`src/rtl/piso_serializer_if.sv`:
```
// rtl/piso_serializer_if.sv - Load handshake and serial output bundle for piso_serializer.
interface piso_serializer_if #(
  parameter int SIZE = 256
);
  logic [SIZE-1:0] p_in;
  logic            load_valid;
  logic            load_ready;
  logic            hold;
  logic            s_out;
  logic            shift_out;
  logic            busy;
  logic            done;

  modport master (
    output p_in, load_valid, hold,
    input  load_ready, s_out, shift_out, busy, done
  );

  modport slave (
    input  p_in, load_valid, hold,
    output load_ready, s_out, shift_out, busy, done
  );
endinterface

```
`src/rtl/piso_serializer.sv`:
```
// rtl/piso_serializer.sv - Parallel-in serial-out shifter, MSB first, with hold and done pulse.
module piso_serializer #(
  parameter int SIZE = 256
) (
  input  logic              clk,
  input  logic              reset,
  piso_serializer_if.slave  bus
);

  localparam int CW = $clog2(SIZE + 1);

  typedef enum logic {
    IDLE  = 1'b0,
    SHIFT = 1'b1
  } state_t;

  state_t          r_state;
  state_t          w_next_state;
  logic [SIZE-1:0] r_shreg;
  logic [CW-1:0]   r_cnt;
  logic            r_done;
  logic            w_load_ready;
  logic            w_shift_out;
  logic            w_accept;
  logic            w_advance;
  logic            w_last;

  always_ff @(posedge clk) begin
    if (reset) begin
      r_state <= IDLE;
    end else begin
      r_state <= w_next_state;
    end
  end

  // Reset gates load_ready so a word offered during reset is never taken.
  always_comb begin
    w_next_state = r_state;
    w_load_ready = 1'b0;
    w_shift_out  = 1'b0;
    w_accept     = 1'b0;
    w_advance    = 1'b0;
    w_last       = 1'b0;
    case (r_state)
      IDLE: begin
        w_load_ready = !reset;
        w_accept     = bus.load_valid && !reset;
        if (w_accept) begin
          w_next_state = SHIFT;
        end
      end
      SHIFT: begin
        w_shift_out = !bus.hold;
        w_advance   = !bus.hold;
        w_last      = w_advance && (r_cnt == CW'(1));
        if (w_last) begin
          w_next_state = IDLE;
        end
      end
      default: w_next_state = IDLE;
    endcase
  end

  always_ff @(posedge clk) begin
    if (reset) begin
      r_shreg <= '0;
      r_cnt   <= '0;
      r_done  <= 1'b0;
    end else begin
      r_done <= w_last;
      if (w_accept) begin
        r_shreg <= bus.p_in;
        r_cnt   <= CW'(SIZE);
      end else if (w_advance) begin
        r_shreg <= {r_shreg[SIZE-2:0], 1'b0};
        r_cnt   <= r_cnt - CW'(1);
      end
    end
  end

  assign bus.s_out      = r_shreg[SIZE-1];
  assign bus.shift_out  = w_shift_out;
  assign bus.busy       = (r_state == SHIFT);
  assign bus.done       = r_done;
  assign bus.load_ready = w_load_ready;

endmodule

```
`src/flat_wrapper.sv`:
```
// flat-port wrapper written by rule: the top's interface ports become plain ports
module piso_serializer_flat 
#(
  parameter int SIZE = 256
)
  (clk, reset, bus_p_in, bus_load_valid, bus_hold, bus_load_ready, bus_s_out, bus_shift_out, bus_busy, bus_done);
  piso_serializer_if #(.SIZE(SIZE)) bus_i ();
  input  logic clk;
  input  logic reset;
  input wire logic [$bits(bus_i.p_in)-1:0] bus_p_in;
  input wire logic [$bits(bus_i.load_valid)-1:0] bus_load_valid;
  input wire logic [$bits(bus_i.hold)-1:0] bus_hold;
  output wire logic [$bits(bus_i.load_ready)-1:0] bus_load_ready;
  output wire logic [$bits(bus_i.s_out)-1:0] bus_s_out;
  output wire logic [$bits(bus_i.shift_out)-1:0] bus_shift_out;
  output wire logic [$bits(bus_i.busy)-1:0] bus_busy;
  output wire logic [$bits(bus_i.done)-1:0] bus_done;
  assign bus_i.p_in = bus_p_in;
  assign bus_i.load_valid = bus_load_valid;
  assign bus_i.hold = bus_hold;
  assign bus_load_ready = bus_i.load_ready;
  assign bus_s_out = bus_i.s_out;
  assign bus_shift_out = bus_i.shift_out;
  assign bus_busy = bus_i.busy;
  assign bus_done = bus_i.done;
  piso_serializer #(.SIZE(SIZE)) u_core (.clk(clk), .reset(reset), .bus(bus_i));
endmodule
```
`config.mk`:
```
export PLATFORM = ihp-sg13g2
export DESIGN_NAME = piso_serializer_flat
export DESIGN_NICKNAME = d
export VERILOG_FILES = /design/src/rtl/piso_serializer_if.sv /design/src/rtl/piso_serializer.sv /design/src/flat_wrapper.sv
export SDC_FILE = /design/constraint.sdc
export NUM_CORES = 1
export LEC_CHECK = 0
export ABC_AREA = 1
export BUFFER_PORTS_ARGS = -buffer_cell sg13g2_buf_4
export CAP_MARGIN = 20
export CORE_AREA = 24 24 255 258
export CTS_BUF_LIST = sg13g2_buf_16
export DETAILED_ROUTE_END_ITERATION = 6
export DIE_AREA = 0 0 279 282
export MAX_ROUTING_LAYER = Metal4
export PLACE_DENSITY = 0.67
export REMOVE_ABC_BUFFERS = 1
export SLEW_MARGIN = 30
export SYNTH_ARGS = -nofsm -noshare
export SYNTH_HDL_FRONTEND = slang
export SYNTH_SLANG_ARGS = --single-unit
export TNS_END_PERCENT = 50
```
`constraint.sdc`:
```
create_clock -name clk -period 0.95 [get_ports clk]
set_input_delay 0.0475 -clock clk [delete_from_list [all_inputs] [get_ports clk]]
set_output_delay 0.0475 -clock clk [all_outputs]
set_load 0.02 [all_outputs]
```
# Yosys cells after proc, flatten, opt, wreduce, memory -nomap -nowiden
# Index checks and enable logic that the tools add are counted.
[word_totals] in_bits=260 wordCells=25 out_inout_bits=5 reg_bits=267
[classes] reduce_logical=7 bitwise=1 add_sub_neg=1 n_mux=10 n_eq_ne=1
[ops] operator="2-to-1 mux 256 bit" count=2
[ops] operator="2-to-1 mux 9 bit" count=2
[ops] operator="equality test 9 x 1 -> 1 bit (second input constant)" count=1
[ops] operator="subtractor 9 x 1 -> 9 bit (second input constant)" count=1
[ops] operator="2-to-1 mux 1 bit" count=5
[ops] operator="OR reduction 2 bit" count=2
[ops] operator="logical AND 1 bit" count=2
[ops] operator="zero test 1 bit" count=2
[ops] operator="one-hot mux 1 bit (2 select lines)" count=1
[ops] operator="nonzero test 2 bit" count=1
[ops] operator="inverter 1 bit" count=1

# Depth between registers and ports, before layout
# Gate-level depths: netlist of run 1.
[depth] depth_word=4 mapped_depth=10 mapped_depth_nobuf=8

# Least setup slack after synthesis of run 1
# OpenSTA, ideal clock, no wires.
[synth_path] kind="register -> register" startpoint="register u_core.r_state (netlist: u_core.bus.busy)" endpoint="register u_core.r_shreg[175]" setup_time_ps=126 synth_period_minus_slack_ps=1021 path_slack_ps=-71 n_path_buf=3 arrival_ps=895 stages_incl_launch_ff=10 required_time_ps=824 path_cell_list="dfrbpq_1 -> nor2_2 -> nand2_2 -> inv_4 -> nor2_2 -> buf_8 -> buf_8 -> buf_8 -> nand2_1 -> a21oi_1"
[synth_via] elab_chain_cells=2 word_cells_on_any_way=4 classes_between="mux: 3; reduce/logical: 1"
[synth_lines] item="start: declaration" line_no="piso_serializer.sv:17" rtl="state_t r_state;"
[synth_lines] item="start signal: assignment" line_no="piso_serializer.sv:32" rtl="r_state <= w_next_state;"
[synth_lines] item="2-to-1 mux 1 bit" line_no="piso_serializer.sv:44" rtl="case (r_state)"
[synth_lines] item="2-to-1 mux 256 bit / nonzero test 2 bit (equally long branches)"
[synth_lines] item="end signal: assignment" line_no="piso_serializer.sv:72" rtl="r_shreg <= bus.p_in;"
[synth_lines] item="end signal: assignment" line_no="piso_serializer.sv:75" rtl="r_shreg <= {r_shreg[SIZE-2:0], 1'b0};"
[synth_lines] item="end: declaration" line_no="piso_serializer.sv:19" rtl="logic [SIZE-1:0] r_shreg;"
# Several ways; a longest one is shown, not always the timed one.
# A chain may end at the register's enable or synchronous reset.

# Worst setup path in the final report of run 1
[layout_path] startpoint="register u_core.r_state (netlist: u_core.bus.busy)" endpoint="register u_core.r_shreg[51]"
# The elaborated chain is that of the path after synthesis.

==> results of run 1 <==
[state kept, by name, indices dropped and copies added, names as in the netlist]
register	cells
u_core.r_shreg	256
u_core.bus.done	1
u_core.bus.busy	1
u_core.r_cnt	9
[report_power, final]
| group | internal, uW | total, uW | switching, uW |
|---|---|---|---|
| clock network | 7650 | 11200 | 3570 |
| registers | 16000 | 16300 | 253 |
| logic | 2580 | 4300 | 1720 |
[routing by layer]
metal | wire length [um] | track usage (%) | vias up
Metal5 | 0 | - | -
Metal3 | 25600 | 15.0 | 263
Metal2 | 33100 | 24.0 | 5602
Metal4 | 1570 | 0 | 0
Metal1 | - | - | 6204
[cells by family (layout without fill, tap and decap cells)]
logic type	count (synthesis)	after routing
AOI/OAI and AO/OA	519	519
other	1	267
buffers and inverters	128	782
DFF	267	267
and+or+nand+nor	299	299
[cell type report]
| class | count | area, sq um |
|---|---|---|
| multi-input cells | 818 | 8320 |
| tie cells | 267 | 1940 |
| flip-flops and latches | 267 | 13100 |
| inverters | 13 | 81.6 |
| repair buffers | 719 | 12000 |
| fillers | 2137 | 15500 |
| clock buffers | 50 | 2270 |
[per-stage QoR]
step                      setup slack (ns)  std cells
final                               -0.178       2134
after detailed placement            -0.331       1859
after global routing                -0.236       2134
after floorplan                      -5.23       1365
after global placement              -0.159       1854
after CTS                           -0.119       2124
[synth_stat cells, types with 4 or more instances]
cell type,instances,area (sq um)
nor2b_1,4,36.3
nand2_1,273,1980
nor2_1,10,72.6
buf_8,34,802
dfrbpq_1,267,13100
buf_1,55,399
a21oi_1,262,2380
inv_1,12,65.3
nand3_1,6,54.4
a22oi_1,256,2780
buf_2,21,191
[worst paths after layout]
kind                                                      start  cells past startpoint                         endpoint  slack, ns
worst min-delay path                               bus_p_in[44]                      3  u_core.r_shreg[44]$_SDFFE_PP0P_       0.03
worst max register to register       u_core.bus.busy$_SDFF_PP0_                     10  u_core.r_shreg[51]$_SDFFE_PP0P_      -0.18
worst min register to register  u_core.r_shreg[90]$_SDFFE_PP0P_                      2  u_core.r_shreg[90]$_SDFFE_PP0P_       0.30
worst max-delay path                 u_core.bus.busy$_SDFF_PP0_                     10  u_core.r_shreg[51]$_SDFFE_PP0P_      -0.18
[worst max-delay path, stage by stage, from the launching register on]
cell      delay, ns
dfrbpq_2       0.21
inv_4          0.04
nor2_2         0.04
buf_2          0.09
nor2_2         0.10
buf_8          0.13
buf_16         0.08
buf_16         0.08
buf_16         0.08
nand2_2        0.04
a21oi_1        0.10
[timing repair]
item | in CTS | in global routing
setup buffers | 13 | 12
endpoints found under the hold margin | 202 | 0
pin swaps | 63 | 57
gates resized for setup | 184 | 214
hold buffers | 202 | 0
setup endpoints to repair | 263 | 264
==> impl_results.md, run 1 <==
- Status: complete, but fails checks
- Failing checks: negative setup slack
- Core area: 53200 sq um
- P_leak: 1.40 uW
- Slew headroom: 89.9%
- CP Capture Type: flip-flop
- Die X: 279 um
- CP Launch Type: flip-flop
- Measured slew at the worst slew-check pin: 0.254 ns
- Routed len/inst: 28.3 um
- Final Util: 70.8%
- CTS H-Tree Depth: 3
- Max rail drop VDD: 20300 uV
- Post-layout nets: 2389
- DRT Pass-1 Iters: 4
- Clock Sinks: 267
- Clk Latency, worst-skew pair: 0.26 ns
- DIE HEIGHT: 282 um
- Most common cell after layout, fill and taps aside: buf_4
- Num CTS Buffers: 43
- Final wirelength: 60.3 mm
- CTS tree: built
- Syn_area_per_cell: 18.2 sq um
- Clock-pin slew on the worst setup and hold paths: 0.03 ns
- Placed Area: 29100 sq um
- TAP cells: 0
- Initial Util: 41.5%
- Share of cells above drive strength 1: 32.7%
- Xor/xnor share of the synthesized area: 0%
- GRT Total Usage: 13.1%
- Post-synthesis register bit count: 267
- Post-synthesis simple-gate area fraction: 10.0%
- ANT nets after route: 0
- Power Density: 844 nW/um^2
- Cell area after layout: 37700 sq um
- Diode count: 0
- Yosys warning total: 1
- Register area share after synthesis: 59.3%
- Max-cap viol count: 0
- Mapped Cells: 1214
- Area Growth Syn to Fin: 70.7%
- Skew final: 0.00553 ns
- Hold Crit Class: in -> reg
- # DRC: 0
- Max Root-Sink Buffers: 3
- Final period utilization: 119%
- Worst Setup Path Type: reg -> reg
- Max Slew Vio Count: 0
- Setup TNS: -24.49 ns
- CP Data Arrival Time: 1.25 ns
- Post-synthesis compound-gate area fraction: 23.4%
- Vias in the first global route: 12782
- Total power draw: 31800 uW
- Unrepaired setup endpoints after global routing: yes
- Most frequent cells in the layout: 271 x buf_4, 267 x tiehi, 266 x dfrbpq_1
- Largest net degree at the start of global routing: 9
- Row count: 61
- First-pass GRT wire length: 89.4 mm
- Prevailing post-synth register cell: dfrbpq_1
- Setup violators final: 257
- Clock root cell: buf_16
- Remaining global-route overflow: 0
- Crit-path max FO: 8
- Vias: 12069
- Synth Cell Area: 22100 sq um
- Hold slack: 0.0265 ns
- Worst EP required: 1.07 ns
- Max-fanout violation count: 0
- Final hold vios: 0
- Placer Congestion: 0.677
- IO Pins: 265
- Netlist cell types: 20
- Port Buffers: 264
- Number of DRC markers in iteration 0: 598
- Die area: 78700 sq um
- Worst setup margin: -0.178 ns
- Drt via density: 5.66
- Largest family of logic cells by synthesized area: compound AO/OA/AOI/OAI gates
- Initial antenna violation count: 0
- F_max: 886 MHz
- Post-synthesis mux area share: 0%
- Detailed Place HPWL: 41.4 mm
- Min Tclk post-route: 1.13 ns
Note: power is estimated with default switching activity, not from simulation.
==> run 2, diff against run 1 <==
--- a/config.mk
+++ b/config.mk
@@ -8,10 +8,10 @@
 export ABC_AREA = 1
 export BUFFER_PORTS_ARGS = -buffer_cell sg13g2_buf_4
 export CAP_MARGIN = 20
-export CORE_AREA = 24 24 255 258
+export CORE_AREA = 18 18 249 252
 export CTS_BUF_LIST = sg13g2_buf_16
 export DETAILED_ROUTE_END_ITERATION = 6
-export DIE_AREA = 0 0 279 282
+export DIE_AREA = 0 0 267 270
 export MAX_ROUTING_LAYER = Metal4
 export PLACE_DENSITY = 0.67
 export REMOVE_ABC_BUFFERS = 1
==> run 2 against run 1 <==
Net effect:
- the flow still finishes with violations (negative setup slack)
- critical path type unchanged
- largest cell class unchanged
- cell area shrank 1.1%
- non-clock buffer count fell by 35
- sequential share of layout area up 0.40 points
- die area is 8.4% lower
- global-route usage grew 0.73 points
- critical path depth is 2 lower
- power is 0.12% lower
- count of clock-buffer cells in the layout did not move
- clock power is essentially flat
- cell count decreased by 1.6%
==> impl_results.md, run 2 (synthesis results as in run 1) <==
- Largest net degree at the start of global routing: 9
- P_leak: 1.41 uW
- Die area: 72100 sq um
- Vias: 11861
- GRT Total Usage: 13.9%
- Finished Layout Cells: 2099
- Worst setup startpoint: u_core.bus.busy$_SDFF_PP0_
- Most common cell after layout, fill and taps aside: buf_4
- Cell area after layout: 37300 sq um
- Skew final: 0.00498 ns
- Setup TNS: -16.14 ns
- Area Growth Syn to Fin: 68.8%
- Min Tclk post-route: 1.06 ns
- Detailed Place HPWL: 40.2 mm
- Crit-path max FO: 8
- IO Pins: 265
- Max Root-Sink Buffers: 3
- Max-cap viol count: 0
- Initial antenna violation count: 0
- Placer Congestion: 0.681
- Area of the multi-input gates: 8570 sq um
- CP Launch Type: flip-flop
- Final period utilization: 111%
- NetSw: 5540 uW
- Unrepaired setup endpoints after global routing: yes
- Clk Latency, worst-skew pair: 0.26 ns
- Port Buffers: 264
- Row count: 61
- Worst setup margin: -0.107 ns
- Largest register FFs: 256
- Total power draw: 31800 uW
- Drt via density: 5.65
- Register area: 13100 sq um
- CTS H-Tree Depth: 3
- Placed Area: 29400 sq um
- Number of placed cells counting well taps: 1862
- Comb pwr share: 13.5%
- CTS tree: built
- Reg2reg start: u_core.bus.busy$_SDFF_PP0_
- Failing checks: negative setup slack
- Remaining global-route overflow: 0
- Hold Crit Class: in -> reg
- Final wirelength: 56.7 mm
- Core area: 53100 sq um
- Biggest register: u_core.r_shreg
- Routed len/inst: 27.0 um
- Measured slew at the worst slew-check pin: 0.283 ns
- Post-layout nets: 2354
- Final hold vios: 0
- ANT nets after route: 0
- Clock Sinks: 267
- First-pass GRT wire length: 86.7 mm
- Fillers: 2167
- Max rail drop VDD: 25300 uV
- CP Capture Type: flip-flop
- Max-fanout violation count: 0
- Final Util: 70.1%
- Number of DRC markers in iteration 0: 590
- Int Pwr: 26200 uW
- Register share of total power: 51.2%
- F_max: 946 MHz
- DIE HEIGHT: 270 um
- Vias in the first global route: 12515
- Worst EP required: 1.07 ns
- Clock-pin slew on the worst setup and hold paths: 0.02 ns
- TAP cells: 0
- Clock root cell: buf_16
- DRT Pass-1 Iters: 5
- Largest regs: u_core.r_shreg x256, u_core.r_cnt x9
- Worst hold start: bus_p_in[182]
- Power Density: 853 nW/um^2
- Share of cells above drive strength 1: 36.2%
- Worst Setup Path Type: reg -> reg
- Sw Ratio: 17.4%
- Max Slew Vio Count: 0
- Die X: 267 um
- Initial Util: 41.5%
- Most frequent cells in the layout: 272 x buf_4, 267 x tiehi, 266 x dfrbpq_1
- Diode count: 0
- Clock power frac: 35.2%
- Num CTS Buffers: 43
- Setup violators final: 256
- Slew headroom: 88.7%
- CP Data Arrival Time: 1.18 ns
- Status: complete, but fails checks
- # DRC: 0
-- run 2: final cells by class --
type / count / area share, %
Timing Repair Buffer: 684 / 30.4
Clock buffer: 50 / 6.09
Sequential cell: 267 / 35.1
Tie cell: 267 / 5.20
Multi-Input combinational cell: 818 / 23.0
Inverter: 13 / 0.214
-- run 2: through the flow --
stage	hold WS, ns	setup slack (ns)
CTS	0.0000808	-0.101
finish	0.0176	-0.107
global route	0.0000892	-0.165
detailed placement	0.265	-0.118
global placement	0.246	-0.0734
floorplan	0.100	-5.23
-- run 2: final timing paths --
kind                                 endpoint  slack, ns  cells past startpoint
min reg2reg   u_core.r_shreg[56]$_SDFFE_PP0P_       0.30                      2
min          u_core.r_shreg[182]$_SDFFE_PP0P_       0.02                      3
max reg2reg  u_core.r_shreg[149]$_SDFFE_PP0P_      -0.11                      8
max          u_core.r_shreg[149]$_SDFFE_PP0P_      -0.11                      8
-- run 2: critical path: stages, from the launching register on --
cell and delay (ns):
dfrbpq_2 0.20, inv_2 0.04, nor2_2 0.10, buf_8 0.12, buf_8 0.08, buf_8 0.08
buf_1 0.10, a22oi_1 0.10, a21oi_2 0.09
-- run 2: metal layers --
layer	wire length, um	global-route usage (%)	vias to the layer above	share of wire (%)
Metal5	0	-	-	0
Metal4	1150	0.180	0	2.0
Metal3	24500	15.6	220	43
Metal2	31100	25.2	5510	55
Metal1	-	-	6131	-
-- run 2: power by group through the flow --
stage / combinational, uW / clock, uW / sequential (uW)
final: 4290 / 11200 / 16300
after global routing: 4570 / 11700 / 16300
after CTS: 3870 / 11300 / 16300
after detailed placement: 2790 / 0 / 16400
after global placement: 2750 / 0 / 16300
after floorplan: 964 / 0 / 16300
-- run 2: repair_timing --
action                                 CTS  global route
endpoints found under the hold margin  161             1
pin swaps                              101            46
gates cloned                             0             0
setup endpoints to repair              258           266
hold buffers                           161             1
setup buffers                           20             9
gates resized for setup                245           163
